--- config.mk ---
export PLATFORM = ihp-sg13g2
export DESIGN_NAME = alarm_sequencer_flat
export DESIGN_NICKNAME = d
export VERILOG_FILES = /design/src/rtl/alarm_sequencer_if.sv /design/src/rtl/alarm_sequencer.sv /design/src/flat_wrapper.sv
export SDC_FILE = /design/constraint.sdc
export NUM_CORES = 1
export LEC_CHECK = 0
export ABC_AREA = 1
export BUFFER_PORTS_ARGS = -buffer_cell sg13g2_buf_2
export CAP_MARGIN = 25
export CORE_AREA = 18 18 81 84
export CTS_CLUSTER_DIAMETER = 50
export DETAILED_ROUTE_END_ITERATION = 7
export DIE_AREA = 0 0 99 102
export GPL_TIMING_DRIVEN = 0
export MAX_ROUTING_LAYER = Metal4
export PLACE_DENSITY = 0.61
export SLEW_MARGIN = 20
export SYNTH_ARGS = -nofsm -noshare
export SYNTH_HDL_FRONTEND = slang
export SYNTH_SLANG_ARGS = --single-unit
--- constraint.sdc ---
create_clock -name clock -period 2.1 [get_ports clock]
set_input_delay 0.21 -clock clock [delete_from_list [all_inputs] [get_ports clock]]
set_output_delay 0.21 -clock clock [all_outputs]
set_load 0.02 [all_outputs]
--- src/rtl/alarm_sequencer_if.sv ---
// Timer handshake between the alarm sequencer and the shared countdown timer.
// The sequencer is the master: it requests loads and consumes expiry/blink.
interface alarm_sequencer_if;
   logic       start_timer;
   logic [3:0] value;
   logic       expired;
   logic       one_hz_enable;
   logic       half_hz_enable;

   modport master (
      output start_timer,
      output value,
      input  expired,
      input  one_hz_enable,
      input  half_hz_enable
   );

   modport slave (
      input  start_timer,
      input  value,
      output expired,
      output one_hz_enable,
      output half_hz_enable
   );
endinterface

--- src/rtl/alarm_sequencer.sv ---
// Anti-theft alarm controller: sensor decode, timer sequencing,
// siren and status LED drive.
module alarm_sequencer #(
   parameter logic [3:0] T_ARM_DELAY       = 4'd6,
   parameter logic [3:0] T_DRIVER_DELAY    = 4'd8,
   parameter logic [3:0] T_PASSENGER_DELAY = 4'd15,
   parameter logic [3:0] T_ALARM_ON        = 4'd10
) (
   input  logic                      clock,
   input  logic                      reset,
   input  logic                      ignition,
   input  logic                      door_driver,
   input  logic                      door_pass,
   alarm_sequencer_if.master         tmr,
   output logic                      siren,
   output logic                      status_led,
   output logic [2:0]                state
);

   typedef enum logic [2:0] {
      ARMED           = 3'd0,
      TRIGGERED       = 3'd1,
      SOUND_ALARM     = 3'd2,
      DISARMED        = 3'd3,
      WAIT_DOOR_OPEN  = 3'd4,
      WAIT_DOOR_CLOSE = 3'd5,
      ARM_DELAY       = 3'd6
   } state_e;

   state_e     state_q, state_d;
   logic       start_q, start_d;
   logic [3:0] value_q, value_d;
   logic [1:0] guard_q, guard_d;
   logic       honoured;
   logic       any_door;

   assign any_door = door_driver | door_pass;

   // Expiry counts only after two quiet cycles following the last load,
   // which hides stale pulses and the timer's load latency.
   assign honoured = tmr.expired & ~start_q & (guard_q == 2'd0);

   always_comb begin
      guard_d = 2'd0;
      if (start_q)
         guard_d = 2'd2;
      else if (guard_q != 2'd0)
         guard_d = guard_q - 2'd1;
   end

   always_ff @(posedge clock or posedge reset) begin
      if (reset) begin
         state_q <= ARMED;
         start_q <= 1'b0;
         value_q <= 4'd0;
         guard_q <= 2'd0;
      end else begin
         state_q <= state_d;
         start_q <= start_d;
         value_q <= value_d;
         guard_q <= guard_d;
      end
   end

   always_comb begin
      state_d = state_q;
      start_d = 1'b0;
      value_d = value_q;
      case (state_q)
         ARMED: begin
            if (ignition) begin
               state_d = DISARMED;
            end else if (door_driver) begin
               state_d = TRIGGERED;
               start_d = 1'b1;
               value_d = T_DRIVER_DELAY;
            end else if (door_pass) begin
               state_d = TRIGGERED;
               start_d = 1'b1;
               value_d = T_PASSENGER_DELAY;
            end
         end
         TRIGGERED: begin
            if (ignition) begin
               state_d = DISARMED;
            end else if (honoured) begin
               state_d = SOUND_ALARM;
               start_d = 1'b1;
               value_d = T_ALARM_ON;
            end
         end
         SOUND_ALARM: begin
            if (ignition) begin
               state_d = DISARMED;
            end else if (any_door) begin
               start_d = 1'b1;
               value_d = T_ALARM_ON;
            end else if (honoured) begin
               state_d = ARMED;
            end
         end
         DISARMED: begin
            if (!ignition)
               state_d = WAIT_DOOR_OPEN;
         end
         WAIT_DOOR_OPEN: begin
            if (ignition)
               state_d = DISARMED;
            else if (door_driver)
               state_d = WAIT_DOOR_CLOSE;
         end
         WAIT_DOOR_CLOSE: begin
            if (ignition) begin
               state_d = DISARMED;
            end else if (!any_door) begin
               state_d = ARM_DELAY;
               start_d = 1'b1;
               value_d = T_ARM_DELAY;
            end
         end
         ARM_DELAY: begin
            if (ignition) begin
               state_d = DISARMED;
            end else if (any_door) begin
               start_d = 1'b1;
               value_d = T_ARM_DELAY;
            end else if (honoured) begin
               state_d = ARMED;
            end
         end
         default: state_d = ARMED;
      endcase
   end

   always_comb begin
      siren      = 1'b0;
      status_led = 1'b0;
      case (state_q)
         ARMED:       status_led = tmr.one_hz_enable;
         TRIGGERED:   status_led = 1'b1;
         SOUND_ALARM: begin
            siren      = 1'b1;
            status_led = 1'b1;
         end
         ARM_DELAY:   status_led = tmr.half_hz_enable;
         default:     status_led = 1'b0;
      endcase
   end

   assign tmr.start_timer = start_q;
   assign tmr.value       = value_q;
   assign state           = state_q;

endmodule
--- src/flat_wrapper.sv ---
// flat-port wrapper written by rule: the top's interface ports become plain ports
module alarm_sequencer_flat 
#(
   parameter logic [3:0] T_ARM_DELAY       = 4'd6,
   parameter logic [3:0] T_DRIVER_DELAY    = 4'd8,
   parameter logic [3:0] T_PASSENGER_DELAY = 4'd15,
   parameter logic [3:0] T_ALARM_ON        = 4'd10
)
  (clock, reset, ignition, door_driver, door_pass, siren, status_led, state, tmr_start_timer, tmr_value, tmr_expired, tmr_one_hz_enable, tmr_half_hz_enable);
  alarm_sequencer_if tmr_i ();
  input  logic clock;
  input  logic reset;
  input  logic ignition;
  input  logic door_driver;
  input  logic door_pass;
  output logic siren;
  output logic status_led;
  output logic [2:0] state;
  output wire logic [$bits(tmr_i.start_timer)-1:0] tmr_start_timer;
  output wire logic [$bits(tmr_i.value)-1:0] tmr_value;
  input wire logic [$bits(tmr_i.expired)-1:0] tmr_expired;
  input wire logic [$bits(tmr_i.one_hz_enable)-1:0] tmr_one_hz_enable;
  input wire logic [$bits(tmr_i.half_hz_enable)-1:0] tmr_half_hz_enable;
  assign tmr_start_timer = tmr_i.start_timer;
  assign tmr_value = tmr_i.value;
  assign tmr_i.expired = tmr_expired;
  assign tmr_i.one_hz_enable = tmr_one_hz_enable;
  assign tmr_i.half_hz_enable = tmr_half_hz_enable;
  alarm_sequencer #(.T_ARM_DELAY(T_ARM_DELAY), .T_DRIVER_DELAY(T_DRIVER_DELAY), .T_PASSENGER_DELAY(T_PASSENGER_DELAY), .T_ALARM_ON(T_ALARM_ON)) u_core (.clock(clock), .reset(reset), .ignition(ignition), .door_driver(door_driver), .door_pass(door_pass), .tmr(tmr_i), .siren(siren), .status_led(status_led), .state(state));
endmodule
==> reports/results.ini, run 1 <==
[outcome]
status=finished, final reports clean

[clocking]
hold_buffers=0
ctsHtreeMaxLevel=1
cts_setup_buffers=0
clk_path_buf_depth=2
cts_tree=done
tritoncts.num_buffers=3
ctsRootBufferMaster=buf_2
insertion_delay_ns=0.15
cts.sinks=10
cts_repair_resize_count=0
path_clk_slew_ns=0.05

[drt]
vias=600
via_per_inst=5.17
antenna_left=0
wl_metal3_um=772
drtIter0Drc=50
wire_per_inst_um=18.4
firstDrtPassIters=4
wl_metal4_um=56
wl_mm=2.13
wl_metal2_mm=1.30
drcViolationCount=0

[timing]
max_freq_mhz=774
worst_slew_pin_slew_ns=0.251
min_period_ns=1.29
slew_viol_final=0
fin_tns_setup_ns=0
setup_viol=0
hold_viol=0
rsz0062_at_grt=false
fin_crit_sh_pct=61.5
drv_fanout=0
clock_skew_ns=0.000888
slew_headroom_pct=90.0

[yosys]
ys_types=16
synthSimpleGateAreaFrac_pct=42.2
synth_area_leaders=dfrbpq_1 (43%), nand2_1 (18%), nor2_1 (10%)
yosysMostFrequentCell=nand2_1
ys_seq_area_share_pct=42.7
synthMuxAreaShare_pct=0
synthCells=93
ys_warn_count=1
synth_nets=101
synth_top_cell_area_share_pct=42.7
synth_compound_area_share_pct=6.80
syn_area_um2=1150
synthXorXnorAreaFrac_pct=0
synth.top_cells.by_count=nand2_1 (29), nor2_1 (16), inv_1 (11)
synth_flop_cell=dfrbpq_1
synth_seq_cells=10
avgSynthCellArea_um2=12.3
synth_top_cell_by_area=dfrbpq_1
synth_comb_area_leader=simple AND/OR/NAND/NOR gates

[grt]
grt_pass1_wl_mm=3.69
first_global_vias=645
track_usage_pct=4.61
antenna_found_initial=0
grt_overflow_total=0
grt_max_degree=9

[min_path]
hold_path_class=primary input to asynchronous set/reset pin

[pwr]
ir_worst_vdd_mv=3.05
leakagePower_uw=0.168
p_per_area_nw_per_um2=638

[floorplanning]
row_count=17
fp.dieH_um=102
start_util_pct=28.6
coreArea_um2=4010
taps=0
dieArea_um2=10100
die_w_um=99
io_pins=18

[finish]
final_cells=116
drive_gt1_share_pct=20.7
fillers=287
num_antenna_cells=0
fin_nets=126
area_delta_synth_final_pct=17.7

[critical_path]
critical_path.cell_chain=buf_1 -> nand2_1 -> inv_1 -> nor2_1 -> inv_1 -> a22oi_1 -> buf_2
start_kind=register
worstPathArrival_ns=1.08
r2r_setup_slack_ns=0.91
cp_slowest_cell=dfrbpq_1
path_buf_inv=4
cpLargestDelayFamily=buffers and inverters
slowest_delay_ns=0.19
crit_type=register to output pin
required_ns=1.89
critPathMostFrequentCell=inv_1
cp-end-kind=output pin
crit_path_max_fanout=8

[placement]
place.gp.congestion=0.548
placedCellCount=113
portBuffers=17
dp_hpwl_mm=1.82

[run]
maxCapViolCount=0

report_power, final:
part / internal [µW] / total, µW / switching, µW
clock: 28.3 / 63.3 / 34.9
sequential: 371 / 403 / 31.8
combinational: 152 / 394 / 243
stage by stage:
step	util (%)	cell area (µm²)	setup WS (ns)	hold slack, ns	total power [µW]
2_1_floorplan	-	1150	1.15	0.266	675
6_report	33.7	1350	0.807	0.286	861
3_3_place_gp	32.4	1300	1.07	0.278	794
4_1_cts	33.7	1350	0.789	0.285	872
5_1_grt	33.7	1350	0.659	0.283	938
3_5_place_dp	33.0	1320	0.904	0.283	808
final timing paths:
check,start,end,depth (start not counted)
max,u_core.state[1],status_led,7
min,reset,u_core.state[2],2
max reg2reg,u_core.state[2],u_core.tmr.value[3],9
min reg2reg,u_core.guard_q[1],u_core.guard_q[0],2
max in group asynchronous,reset,u_core.tmr.value[1],3
min in group clock,door_driver,u_core.tmr.value[0],4
final cells by class:
cell class	count	area, µm²	share of cell area, %
Sequential cell	10	490	36.3
Multi-Input combinational cell	70	562	41.7
Clock buffer	3	27.2	2.02
Buffer	1	23.6	1.75
Inverter	12	70.8	5.24
Timing Repair Buffer	20	176	13.0
sequential cells by signal, indices dropped and copies added (netlist names):
| signal | cells |
|---|---|
| u_core.tmr.value | 4 |
| u_core.guard_q | 2 |
| u_core.tmr.start_timer | 1 |
| u_core.state | 3 |
layer usage:
layer / share of wire [%] / global-route usage (%)
Metal4: 2.6 / 0
Metal5: 0 / -
Metal3: 36 / 4.27
Metal2: 61 / 9.64
placed cells by master (no fill, tap or decap):
cell type / count
buf_8: 1
inv_4: 1
inv_1: 11
buf_2: 20
nor3_1: 2
buf_1: 3
nand3_1: 10
a21oi_1: 3
dfrbpq_1: 10
nand2_2: 1
a21o_1: 1
o21ai_1: 3
nor2_2: 1
nand2b_1: 2
a22oi_1: 1
nand2_1: 29
nor2_1: 16
nor2b_1: 1
cells by family after synthesis:
| family | count (synthesis) |
|---|---|
| buf+inv | 13 |
| simple gates | 62 |
| flops | 10 |
| compound gates | 8 |
No activity file was read; power rests on OpenSTA's default activity.
==> run 2, diff against run 1 <==
Settings changed: PLACE_DENSITY 0.61 to 0.63.
Clock period 2.1 ns to 1.05 ns, I/O delays scaled along.
==> run 2 against run 1 <==
Effect of this change: global-route usage is 0.20 points lower; final area is 10% higher; sequential share of layout area is 3.0 points lower; sequential cell count stayed put; clock-buffer cell count stayed put; clock skew is 0.0015 ns higher; worst setup slack worse by 0.73 ns; critical path depth is 1 higher; final cell count is 6.0% higher; first-iteration DRC count is 40% lower.
==> reports/results.ini, run 2 (synthesis results as in run 1) <==
[drt]
drcViolationCount=0
firstDrtPassIters=4
wl_metal2_mm=1.45
wire_per_inst_um=18.5
vias=622
via_per_inst=5.06
wl_metal4_um=30
drtIter0Drc=30
wl_metal3_um=796
wl_mm=2.27
antenna_left=0

[finish]
area_delta_synth_final_pct=29.6
finish.utilization_pct=37.1
final_cell_mix=nand2_1 (22), buf_2 (21), nor2_1 (13), inv_1 (11), nand3_1 (10)
final_common_cell=nand2_1
drive_gt1_share_pct=33.3
final_cells=123
finalInstanceArea_um2=1490
num_antenna_cells=0
largest_reg_flops=4
fin_nets=133

[floorplanning]
fp.dieH_um=102
io_pins=18
die_w_um=99
row_count=17
taps=0
dieArea_um2=10100
start_util_pct=28.6
coreArea_um2=4010

[timing]
fin_ws_ns=0.0761
clock_skew_ns=0.00234
hold_viol=0
max_freq_mhz=1030
setup_viol=0
min_period_ns=0.974
worst_slew_pin_slew_ns=0.227
fin_crit_sh_pct=92.8
slew_headroom_pct=90.9
slew_viol_final=0
drv_fanout=0

[critical_path]
worstPathArrival_ns=1.02
crit_path_max_fanout=8
crit_type=register to register
cp-end-kind=register
rr_startpoint=u_core.state[2]
crit_path_start=u_core.state[2]
r2r_setup_slack_ns=0.08
start_kind=register
required_ns=1.09

[pwr]
power_uw=1880
ir_worst_vdd_mv=24.5
p_per_area_nw_per_um2=1260
leakagePower_uw=0.162

[clocking]
ctsRootBufferMaster=buf_2
clk_path_buf_depth=2
ctsHtreeMaxLevel=1
cts_tree=done
insertion_delay_ns=0.15
cts.sinks=10
tritoncts.num_buffers=3
path_clk_slew_ns=0.05

[placement]
place_ws_ns=-0.149
placed_area_um2=1320
dp_hpwl_mm=1.85
placedCellCount=113
place.gp.congestion=0.533
portBuffers=17

[grt]
track_usage_pct=4.41
first_global_vias=602
grt_overflow_total=0
grt_pass1_wl_mm=3.55
antenna_found_initial=0
grt_max_degree=9

[run]
maxCapViolCount=0

[min_path]
hold_path_class=primary input to register
hold_start=door_driver

[outcome]
status=finished, final reports clean

## run 2: cell types whose count changed in the layout (fill, tap and decap cells not counted), moves of 2 or more
cell and change:
nand2_2 +7, buf_4 +2, nor2_1 -3, dfrbpq_1 -3, buf_1 +4, nand2_1 -7, dfrbpq_2 +3, nor2_2 +3
## run 2: cell type report
class	instances	area [µm²]
fill	279	2520
timing repair buffer	28	288
sequential	10	495
inverter	12	70.8
clock buffer	3	27.2
multi-input combinational	70	604
## run 2: critical path, cell delays in order (launching register included)
cell	delay [ns]
dfrbpq_2	0.22
buf_16	0.09
inv_4	0.02
nor2_2	0.08
nor2b_1	0.05
o21ai_1	0.08
buf_2	0.11
nand2_2	0.11
buf_1	0.10
## run 2: what timing repair did
item	in CTS	in global routing
resized for setup	4	16
setup buffers	3	5
hold buffers	0	0
endpoints found under the setup margin	9	9
pin swaps	1	3
endpoints found under the hold margin	0	0
## run 2: worst paths after layout
check                      cells past startpoint                endpoint
max                                            8  u_core.tmr.start_timer
min                                            4     u_core.tmr.value[0]
max reg2reg                                    8  u_core.tmr.start_timer
min reg2reg                                    2     u_core.tmr.value[1]
max in group asynchronous                      3     u_core.tmr.value[2]
min in group asynchronous                      2         u_core.state[2]
## run 2: stage by stage
stage,setup TNS (ns),hold WS [ns]
after detailed placement,-0.852,0.285
final,0,0.180
after CTS,0,0.175
after global routing,-0.0579,0.180
after floorplan,0,0.232
after global placement,0,0.283
## run 2: routing by layer
| metal | vias to the layer above | share of wire, % | GRT usage, % |
|---|---|---|---|
| Metal2 | 255 | 64 | 9.12 |
| Metal3 | 8 | 35 | 4.16 |
| Metal1 | 359 | - | - |
| Metal4 | 0 | 1.3 | 0 |
| Metal5 | - | 0 | - |
## run 2: power breakdown
part | internal (µW) | switching (µW) | total, µW
logic | 391 | 535 | 926
clock network | 56.6 | 68.7 | 125
registers | 753 | 72.8 | 826
total | 1200 | 676 | 1880
==> run 3, diff against run 2 <==
Settings changed: PLACE_DENSITY 0.63 to not set, RECOVER_POWER set to 50.
==> run 3 against run 2 <==
Effect of this change: largest power group unchanged; largest cell class unchanged; final cell count shrank 0.81%; critical path type unchanged; worst setup slack improved by 0.0062 ns; clock power about the same; clock-buffer cell count unchanged; total power is 2.7% lower; sequential share of layout area up 0.71 points; critical endpoint is now u_core.tmr.value[0].
==> reports/results.ini, run 3 (synthesis results as in run 1) <==
[finish]
largest_reg_flops=4
final_common_cell=nand2_1
final_cell_mix=nand2_1 (28), buf_2 (19), nor2_1 (14), inv_1 (10), nand3_1 (10)
fin_nets=132
num_antenna_cells=0
finalInstanceArea_um2=1450
drive_gt1_share_pct=26.2
area_delta_synth_final_pct=26.4
fillers=285

[critical_path]
crit_path_max_fanout=8
cp_slowest_cell=dfrbpq_2
cp-end-kind=register
worstPathArrival_ns=1.01
slowest_delay_ns=0.22
start_kind=register
required_ns=1.09
critical_path.cell_chain=buf_16 -> inv_4 -> nor2_2 -> nor2b_1 -> o21ai_1 -> buf_1 -> nand3_1 -> nand2_1
crit_type=register to register

[drt]
firstDrtPassIters=4
antenna_left=0
drcViolationCount=0
via_per_inst=5.19
wl_mm=2.22
vias=633
drtIter0Drc=24
wire_per_inst_um=18.2

[placement]
place.gp.congestion=0.533
dp_hpwl_mm=1.79
portBuffers=17
placed_area_um2=1320

[timing]
worst_slew_pin_slew_ns=0.216
clock_skew_ns=0.00249
max_freq_mhz=1030
hold_ws_ns=0.185
min_period_ns=0.968
rsz0062_at_grt=false
hold_viol=0
slew_headroom_pct=91.4
slew_viol_final=0
fin_crit_sh_pct=92.2
drv_fanout=0
setup_viol=0
fin_tns_setup_ns=0

[grt]
antenna_found_initial=0
use_metal2_pct=8.98
grt_overflow_total=0
busiest_layer=Metal2
grtUsagemetal3_pct=4.27
first_global_vias=629
grt_max_degree=9
grt_pass1_wl_mm=3.61
grtUsagemetal4_pct=0
track_usage_pct=4.41

[min_path]
hold_path_class=primary input to asynchronous set/reset pin

[clocking]
tritoncts.num_buffers=3
ctsRootBufferMaster=buf_2
hold_buffers=0
cts_tree=done
ctsHtreeMaxLevel=1
cts.sinks=10
path_clk_slew_ns=0.05
insertion_delay_ns=0.15
clk_path_buf_depth=2

[floorplanning]
row_count=17
coreArea_um2=4010
die_w_um=99
dieArea_um2=10100
fp.dieH_um=102
io_pins=18
start_util_pct=28.6
taps=0

[pwr]
seq_power_share_pct=45.0
p_per_area_nw_per_um2=1260
ir_worst_vdd_mv=6.94
pwr-share-comb_pct=48.1
switchingPower_uw=654
switching_share_pct=35.8
intPower_uw=1170
clock_power_share_pct=6.9
leakagePower_uw=0.163

[outcome]
status=finished, final reports clean

[run]
maxCapViolCount=0

[run 3: power by group through the flow]
stage,Clock (µW),Combinational [µW],Sequential (µW)
floorplan,0,459,891
global placement,0,744,840
detailed placement,0,795,816
CTS,131,840,812
global route,145,980,837
finish,127,879,822
[run 3: layout make-up]
class / count / area (µm²) / share of cell area (%)
Sequential cell: 10 / 494 / 34.0
Inverter: 12 / 72.6 / 5.01
Multi-Input combinational cell: 70 / 579 / 39.9
Timing Repair Buffer: 27 / 278 / 19.1
Clock buffer: 3 / 27.2 / 1.88
[run 3: worst max-delay path, delay by kind of cell, from the launching register on]
| kind | cells | cell delay (ns) |
|---|---|---|
| AOI/OAI and AO/OA | 1 | 0.16 |
| and+or+nand+nor | 4 | 0.23 |
| DFF | 1 | 0.22 |
| buffers and inverters | 3 | 0.24 |
[run 3: routing by layer]
metal   part of all wire, %  wire length (µm)  vias to the layer above
Metal2                   63              1390                      263
Metal3                   35               785                        9
Metal5                    0                 0                        -
Metal4                  1.8                40                        0
Metal1                    -                 -                      361
[run 3: path summary, 6_finish.rpt]
kind                       slack, ns           startpoint                   to  cells after the start
max in group asynchronous       0.58                reset  u_core.tmr.value[2]                      3
setup / recovery                0.08      u_core.state[2]  u_core.tmr.value[0]                      8
setup reg to reg                0.08      u_core.state[2]  u_core.tmr.value[0]                      8
min in group clock              0.19          door_driver  u_core.tmr.value[0]                      4
hold / removal                  0.19                reset      u_core.state[2]                      2
hold reg to reg                 0.29  u_core.tmr.value[2]  u_core.tmr.value[2]                      2
[run 3: metrics by stage]
stage | total power [µW] | std cells | utilization, % | worst slack, ns
2_1_floorplan | 1350 | 93 | - | 0.103
3_3_place_gp | 1580 | 110 | 32.4 | 0.0477
3_5_place_dp | 1610 | 113 | 33.0 | -0.154
4_1_cts | 1780 | 119 | 34.7 | 0.00472
5_1_grt | 1960 | 122 | 36.2 | 0.000242
6_report | 1830 | 122 | 36.2 | 0.0823
[run 3: timing repair]
item                       in CTS  in global routing
setup buffers                   3                  4
setup endpoints to repair       9                  9
pin swaps                       2                  4
resized for setup               6                  8
